<file path="src/rtl/spi_slave_shift_engine.sv">
// spi_slave_shift_engine: SPI slave data path (synchronisers, CPOL/CPHA strobes, rx/tx shift, one-entry tx holding buffer)
module spi_slave_shift_engine #(
  parameter int DATA_WIDTH = 8,
  parameter int SYNC_STAGES = 2,
  parameter int LSB_FIRST = 0
) (
  input  logic                  clk,
  input  logic                  rst,
  input  logic                  SCK_in,
  input  logic                  SS_n,
  input  logic                  MOSI,
  input  logic                  CPOL,
  input  logic                  CPHA,
  input  logic [DATA_WIDTH-1:0] tx_data,
  input  logic                  tx_valid,
  output logic                  tx_ready,
  output logic [DATA_WIDTH-1:0] rx_data,
  output logic                  rx_valid,
  output logic                  MISO,
  output logic                  MISO_oe,
  output logic                  busy,
  output logic                  underrun
);
  localparam int CW = $clog2(DATA_WIDTH);
  localparam logic [CW-1:0] LAST = CW'(DATA_WIDTH - 1);
  typedef enum logic {IDLE, ACTIVE} state_t;
  state_t state, state_nxt;
  logic [SYNC_STAGES-1:0] sck_sy, ss_sy, mosi_sy;
  logic sck_s, ss_s, mosi_s, sck_d, ss_d;
  logic sck_rise, sck_fall, ss_fall, ss_rise, lead, trail;
  logic start, stop, sample_stb, shift_stb, load, accept;
  logic cpol_q, cpha_q, hold_full, load_due;
  logic [DATA_WIDTH-1:0] hold_data, tx_shift, rx_shift, rx_nxt;
  logic [CW-1:0] bit_cnt;
  always_ff @(posedge clk or posedge rst)
    if (rst) begin
      sck_sy <= '0;
      ss_sy <= '1;
      mosi_sy <= '0;
      sck_d <= 1'b0;
      ss_d <= 1'b1;
    end else begin
      sck_sy <= {sck_sy[SYNC_STAGES-2:0], SCK_in};
      ss_sy <= {ss_sy[SYNC_STAGES-2:0], SS_n};
      mosi_sy <= {mosi_sy[SYNC_STAGES-2:0], MOSI};
      sck_d <= sck_s;
      ss_d <= ss_s;
    end
  assign sck_s = sck_sy[SYNC_STAGES-1];
  assign ss_s = ss_sy[SYNC_STAGES-1];
  assign mosi_s = mosi_sy[SYNC_STAGES-1];
  assign sck_rise = sck_s && !sck_d;
  assign sck_fall = !sck_s && sck_d;
  assign ss_fall = !ss_s && ss_d;
  assign ss_rise = ss_s && !ss_d;
  assign lead = cpol_q ? sck_fall : sck_rise;
  assign trail = cpol_q ? sck_rise : sck_fall;
  assign start = state == IDLE && ss_fall;
  assign stop = state == ACTIVE && ss_rise;
  assign sample_stb = state == ACTIVE && !ss_rise && (cpha_q ? trail : lead);
  assign shift_stb = state == ACTIVE && !ss_rise && (cpha_q ? lead : trail);
  // CPHA=0 must present the first bit before any SCK edge, so it loads on select itself
  assign load = (start && !CPHA) || (shift_stb && bit_cnt == '0 && load_due);
  assign accept = tx_valid && !hold_full;
  assign tx_ready = !hold_full;
  assign rx_nxt = LSB_FIRST != 0 ? {mosi_s, rx_shift[DATA_WIDTH-1:1]} : {rx_shift[DATA_WIDTH-2:0], mosi_s};
  always_ff @(posedge clk or posedge rst)
    if (rst) state <= IDLE;
    else state <= state_nxt;
  always_comb state_nxt = start ? ACTIVE : stop ? IDLE : state;
  always_comb begin
    busy = state == ACTIVE;
    MISO_oe = busy;
    MISO = busy && (LSB_FIRST != 0 ? tx_shift[0] : tx_shift[DATA_WIDTH-1]);
  end
  always_ff @(posedge clk or posedge rst)
    if (rst) begin
      cpol_q <= 1'b0;
      cpha_q <= 1'b0;
      bit_cnt <= '0;
      load_due <= 1'b0;
      rx_shift <= '0;
      rx_data <= '0;
      rx_valid <= 1'b0;
      tx_shift <= '0;
      hold_data <= '0;
      hold_full <= 1'b0;
      underrun <= 1'b0;
    end else begin
      rx_valid <= 1'b0;
      underrun <= load && !hold_full;
      hold_full <= accept || (hold_full && !load);
      if (accept) hold_data <= tx_data;
      if (start) begin
        cpol_q <= CPOL;
        cpha_q <= CPHA;
        bit_cnt <= '0;
        load_due <= CPHA;
        rx_shift <= '0;
      end else if (stop) begin
        bit_cnt <= '0;
        load_due <= 1'b0;
        rx_shift <= '0;
      end else if (sample_stb) begin
        rx_shift <= rx_nxt;
        bit_cnt <= bit_cnt == LAST ? '0 : bit_cnt + 1'b1;
        if (bit_cnt == LAST) begin
          rx_data <= rx_nxt;
          rx_valid <= 1'b1;
          load_due <= 1'b1;
        end
      end else if (load) load_due <= 1'b0;
      if (load) tx_shift <= hold_full ? hold_data : '1;
      else if (shift_stb) tx_shift <= LSB_FIRST != 0 ? {1'b0, tx_shift[DATA_WIDTH-1:1]} : {tx_shift[DATA_WIDTH-2:0], 1'b0};
    end
endmodule

</file>
<file path="config.mk">
export PLATFORM = ihp-sg13g2
export DESIGN_NAME = spi_slave_shift_engine
export DESIGN_NICKNAME = d
export VERILOG_FILES = /design/src/rtl/spi_slave_shift_engine.sv
export SDC_FILE = /design/constraint.sdc
export NUM_CORES = 1
export LEC_CHECK = 0
export ABC_CLOCK_PERIOD_IN_PS = 3100
export BUFFER_PORTS_ARGS = -buffer_cell sg13g2_buf_4
export CAP_MARGIN = 5
export CORE_UTILIZATION = 40
export DETAILED_ROUTE_END_ITERATION = 16
export PLACE_DENSITY = 0.7
export SLEW_MARGIN = 40
export SYNTH_ARGS = -nofsm -noshare
export SYNTH_HDL_FRONTEND = slang
export SYNTH_SLANG_ARGS = --single-unit
export TNS_END_PERCENT = 100
</file>
<file path="constraint.sdc">
create_clock -name clk -period 3.1 [get_ports clk]
set_clock_uncertainty 0.1 [all_clocks]
set_input_delay 0.62 -clock clk [delete_from_list [all_inputs] [get_ports clk]]
set_output_delay 0.62 -clock clk [all_outputs]
set_load 0.02 [all_outputs]
</file>
==> reports/qor.yml, run 1 <==
status: "finished, final reports clean"
initial_core_util_pct: 41.6
worst-endpoint-arrival_ns: 1.57
firstDrtPassIters: 3
setup_total_negative_slack_ns: 0
worst-endpoint-required_ns: 3.12
timing.final.max_slew_violations: 0
finalSetupViolCount: 0
postSynthNetCount: 173
cts_made_buffers: 9
routed_wl_um: 4870
wire_per_inst_um: 23.6
multi_input_comb_area_um2: 1290
reg2reg_setup_slack_ns: 1.54
cts.path.max_buffers: 2
avg_synthesized_cell_area_um2: 24.3
postCtsResizedCells: 0
max_ir_drop_vdd_uv: 1960
reg2reg_depth: 6
drive_above_1_share_pct: 24.8
remaining_drc_errors: 0
dr_total_vias: 1151
synth-warning-count: 1
fraction_of_the_cycle_the_final_worst_path_needs_pct: 50.2
p_per_area_nw_per_um2: 370
cts.clk_slew.worst_paths_ns: 0.05
antenna_found_initial: 0
finish.net_count: 217
drv_cap: 0
nFillCells: 519
drt_first_iter_violations: 112
holdCritPathClass: "reg2reg"
maximum_fanout_along_the_worst_path: 7
ys_top_cells_by_area: "dfrbpq_1, mux2_1, mux2_2"
clk-insertion-delay-late_ns: 0.23
die_height_um: 133
synth_area_leader_cell: "dfrbpq_1"
max_slew_margin_vs_limit_pct: 89.8
first_pass_grt_wire_length_um: 7980
htreeDepth: 3
critPathKind: "reg2reg"
cts-hold-fix-buffers: 0
row_count: 25
layout_min_cycle_time_ns: 1.56
gp_congestion: 0.493
buffer_ports.inserted: 29
final_antenna_net_count: 0
floorplan.die_area_um2: 17600
final_util_pct: 48.0
syn_area_um2: 3810
area_delta_synth_final_pct: 15.3
number_of_antenna_repair_diodes: 0
synth.ff_latch_count: 49
coreArea_um2: 9160
final_hold_violation_count: 0
critPathLaunchType: "flop"
cts_tree: "done"
cts_root_buf: "buf_4"
postCtsSetupBuffers: 0
hold_depth: 0
io_pins: 30
crit_path_end_kind: "flop"
max_clock_freq_mhz: 643
ff_latch_area_um2: 2400
pins_over_their_fanout_limit: 0
grt_use_total_pct: 4.21
tapCellCount: 0
grt_start_max_net_pins: 9
ys_seq_area_share_pct: 63.0
chipWidth_um: 133
timing_worst_slew_pin_value_ns: 0.257
clock_sink_total: 49
rsz0062_at_grt: "false"
yosysUniqueCellTypes: 27
synth.top_cell.area_share_pct: 63.0
globalRouteOverflowTotal: 0
syn-instance-count: 157
grt_pass1_vias: 1287
detail_route.vias_per_cell: 5.59
hpwl_um: 3620
power.leakage_nw: 326
## cells by family after synthesis
family / share of synthesized area (%)
mux: 20.5
compound gates: 1.33
simple gates: 10.8
flops: 63.0
buf+inv: 3.28
xor+xnor: 1.14
## report_power, final
| part | internal [W] | switching, W |
|---|---|---|
| combinational | 0.000191 | 0.0000996 |
| clock | 0.000114 | 0.000135 |
| sequential | 0.00104 | 0.0000539 |
## critical path: stages (launching register included)
cell,delay [ns]
dfrbpq_1,0.20
xor2_1,0.16
mux2_2,0.23
nor2_2,0.08
and4_1,0.25
buf_1,0.21
mux2_1,0.20
## routing by layer
layer | wire, um | vias up | part of all wire, % | track usage (%)
Metal5 | 0 | - | 0 | 0
Metal4 | 29 | 0 | 0.60 | 0
Metal3 | 2180 | 2 | 45 | 6.94
Metal2 | 2660 | 487 | 55 | 10.3
Metal1 | - | 662 | - | -
## final timing paths
| kind | startpoint | to |
|---|---|---|
| min in group asynchronous | rst | rx_data[0] |
| min reg2reg | sck_sy[0] | sck_sy[1] |
| max in group asynchronous | rst | sck_sy[1] |
| min | sck_sy[0] | sck_sy[1] |
| max reg2reg | cpol_q | rx_data[6] |
| max | cpol_q | rx_data[6] |
## layout make-up
type	instances	share of cell area [%]
Inverter	6	0.743
Timing Repair Buffer	41	11.6
Clock buffer	9	2.97
Clock inverter	7	0.867
Sequential cell	49	54.6
Multi-Input combinational cell	94	29.3
## cells in the final DEF (no fill, tap or decap)
cell / count
a21o_1: 1
a21oi_1: 2
a22oi_1: 1
and2_1: 10
and4_1: 1
buf_1: 12
buf_4: 38
dfrbpq_1: 49
inv_1: 13
mux2_1: 32
mux2_2: 10
nand2_1: 2
nand2_2: 1
nand2b_1: 12
nand3_1: 3
nand3b_1: 1
nor2_1: 2
nor2_2: 1
nor2b_1: 5
nor3_1: 2
nor4_1: 1
o21ai_1: 1
or2_1: 2
or3_2: 1
xnor2_1: 2
xor2_1: 1
## cell usage after synthesis (all sizes together)
cell type,count
nand2b,12
a21o,1
xnor2,2
and4,1
dfrbpq,49
nand2,3
nand3,3
inv,6
mux2,42
nor2,3
nor2b,5
nor4,1
a21oi,2
nand3b,1
a22oi,1
nor3,2
or3,1
and2,10
xor2,1
or2,2
o21ai,1
buf,8
## stage by stage
stage | hold WS [ns] | setup slack, ns | instance area [um2] | power [W] | cells
5_1_grt | 0.103 | 1.46 | 4400 | 0.00171 | 206
6_report | 0.0978 | 1.54 | 4400 | 0.00163 | 206
3_5_place_dp | 0.0869 | 1.43 | 4230 | 0.00139 | 190
3_3_place_gp | 0.0845 | 1.44 | 4230 | 0.00139 | 190
2_1_floorplan | 0.0836 | 1.32 | 3810 | 0.00133 | 157
4_1_cts | 0.0999 | 1.53 | 4400 | 0.00165 | 206
## sequential cells by signal (all words and copies together) (netlist names)
| register | flops |
|---|---|
| MISO_oe | 1 |
| bit_cnt | 3 |
| cpha_q | 1 |
| cpol_q | 1 |
| hold_data | 8 |
| hold_full | 1 |
| load_due | 1 |
| mosi_sy | 2 |
| rx_data | 8 |
| rx_shift | 7 |
| rx_valid | 1 |
| sck_d | 1 |
| sck_sy | 2 |
| ss_d | 1 |
| ss_sy | 2 |
| tx_shift | 8 |
| underrun | 1 |
Power figures use the tool's default switching activity.
==> inputs of run 2 (changes only) <==
ABC_CLOCK_PERIOD_IN_PS = 1600   (was 3100)
clock period = 1.6 ns   (was 3.1 ns; I/O delays follow)
==> run 2 against run 1 <==
Via count fell by 3.0%. Critical path type unchanged. Fmax up 9.6%. Non-clock buffer count is 1 higher. First-iteration DRC count fell by 62%. Power up 93%.
==> reports/qor.yml, run 2 (synthesis results as in run 1) <==
htreeDepth: 3  # unchanged
layout_min_cycle_time_ns: 1.42  # -0.136 ns
floorplan.die_area_um2: 17600  # unchanged
hpwl_um: 3520  # -2.6%
maximum_fanout_along_the_worst_path: 7  # unchanged
power.share.clock_pct: 15.1  # -0.2 points
worst-endpoint-arrival_ns: 1.43  # -0.14 ns
postCtsSetupBuffers: 0  # unchanged
power.internal_w: 0.00260  # +94%
io_pins: 30  # unchanged
max_clock_freq_mhz: 704  # +9.6%
antenna_found_initial: 0  # unchanged
grt_use_total_pct: 3.83  # -0.38 points
comb_power_share_pct: 18.1  # +0.2 points
die_height_um: 133  # unchanged
max_slew_margin_vs_limit_pct: 89.9  # +0.16 points
final.hold.worst_slack_ns: 0.0804  # -0.0174 ns
clk-insertion-delay-late_ns: 0.22  # about the same
routed_wl_um: 4590  # -5.8%
coreArea_um2: 9160  # unchanged
p_per_area_nw_per_um2: 712  # +92%
rsz0062_at_grt: "false"
critPathLaunchType: "flop"
timing.final.max_slew_violations: 0  # unchanged
fraction_of_the_cycle_the_final_worst_path_needs_pct: 88.7  # +39 points
cell_total_after_placement: 191  # +0.53%
cts_made_buffers: 9  # unchanged
stdcell_count: 207  # +0.49%
gp_congestion: 0.495  # +0.30%
crit_path_end_kind: "flop"
postCtsResizedCells: 0  # unchanged
finalSetupViolCount: 0  # unchanged
fin_total_pwr_w: 0.00315  # +93%
drt_first_iter_violations: 43  # -62%
power.leakage_nw: 324  # -0.52%
initial_core_util_pct: 41.6  # unchanged
nFillCells: 522  # +0.58%
chipWidth_um: 133  # unchanged
drv_cap: 0  # unchanged
share_seq_of_total_power_pct: 66.8  # about the same
netSwitchingPower_w: 0.000545  # +89%
final_hold_violation_count: 0  # unchanged
holdCritPathClass: "in2reg"
detail_route.vias_per_cell: 5.40  # -3.4%
grt_start_max_net_pins: 9  # unchanged
drive_above_1_share_pct: 27.1  # +2.3 points
cts_root_buf: "buf_4"
clock_sink_total: 49  # unchanged
status: "finished, final reports clean"
max_ir_drop_vdd_uv: 6780  # +250%
firstDrtPassIters: 3  # unchanged
pins_over_their_fanout_limit: 0  # unchanged
timing_worst_slew_pin_value_ns: 0.253  # -0.00402 ns
layout_commonest_cell: "dfrbpq_1"
cts.clk_slew.worst_paths_ns: 0.05  # about the same
tapCellCount: 0  # unchanged
grt_pass1_vias: 1270  # -1.3%
finish.net_count: 218  # +0.46%
dr_total_vias: 1117  # -3.0%
row_count: 25  # unchanged
critPathKind: "reg2reg"
wire_per_inst_um: 22.2  # -6.2%
final_antenna_net_count: 0  # unchanged
most-common-layout-cells: "dfrbpq_1, buf_4, mux2_1"
remaining_drc_errors: 0  # unchanged
area_delta_synth_final_pct: 15.9
setup_total_negative_slack_ns: 0  # unchanged
cts-hold-fix-buffers: 0  # unchanged
final_util_pct: 48.2  # +0.24 points
first_pass_grt_wire_length_um: 7390  # -7.5%
reg.largest.list: "hold_data (8), rx_data (8), tx_shift (8)"
cts.path.max_buffers: 2  # unchanged
switching_share_pct: 17.3  # -0.35 points
worst-endpoint-required_ns: 1.61  # -1.51 ns
buffer_ports.inserted: 29  # unchanged
number_of_antenna_repair_diodes: 0  # unchanged
globalRouteOverflowTotal: 0  # unchanged
cts_tree: "done"
==> run 2: worst max-delay path: stages, from the launching register on <==
cell and delay (ns):
dfrbpq_1 0.20, xor2_1 0.15, mux2_2 0.22, nor2_2 0.07
and4_1 0.25, buf_4 0.15, mux2_1 0.16
==> run 2: metal layers <==
metal	wire length [um]	GRT usage [%]
Metal2	2480	9.19
Metal3	2080	6.44
Metal4	34	0
Metal5	0	0
==> run 2: path summary, 6_finish.rpt <==
path	slack, ns	cells past startpoint	end	startpoint
max in group asynchronous	0.71	4	sck_sy[0]	rst
setup / recovery	0.18	6	rx_data[7]	cpol_q
min in group asynchronous	0.31	2	mosi_sy[0]	rst
setup reg to reg	0.18	6	rx_data[7]	cpol_q
hold / removal	0.08	1	mosi_sy[0]	MOSI
hold reg to reg	0.10	0	sck_sy[1]	sck_sy[0]
==> run 2: final cells by class <==
cell class	count	area (um2)	area share [%]
clock buffer	9	131	2.96
clock inverter	7	38.1	0.862
inverter	6	32.7	0.739
multi-input combinational	94	1290	29.1
sequential	49	2400	54.3
timing repair buffer	42	530	12.0
==> run 2: power by group through the flow <==
stage	registers [W]	clock network, W	logic [W]
floorplan	0.00209	0	0.000481
global placement	0.00213	0	0.000567
detailed placement	0.00213	0	0.000572
CTS	0.00211	0.000493	0.000573
global route	0.00213	0.000536	0.000627
finish	0.00210	0.000475	0.000569
==> run 2: per-stage QoR <==
step,setup WS [ns],area [um2]
after global routing,0.0961,4420
after global placement,0.203,4250
after detailed placement,0.200,4250
final,0.180,4420
after CTS,0.183,4420
after floorplan,0.115,3810
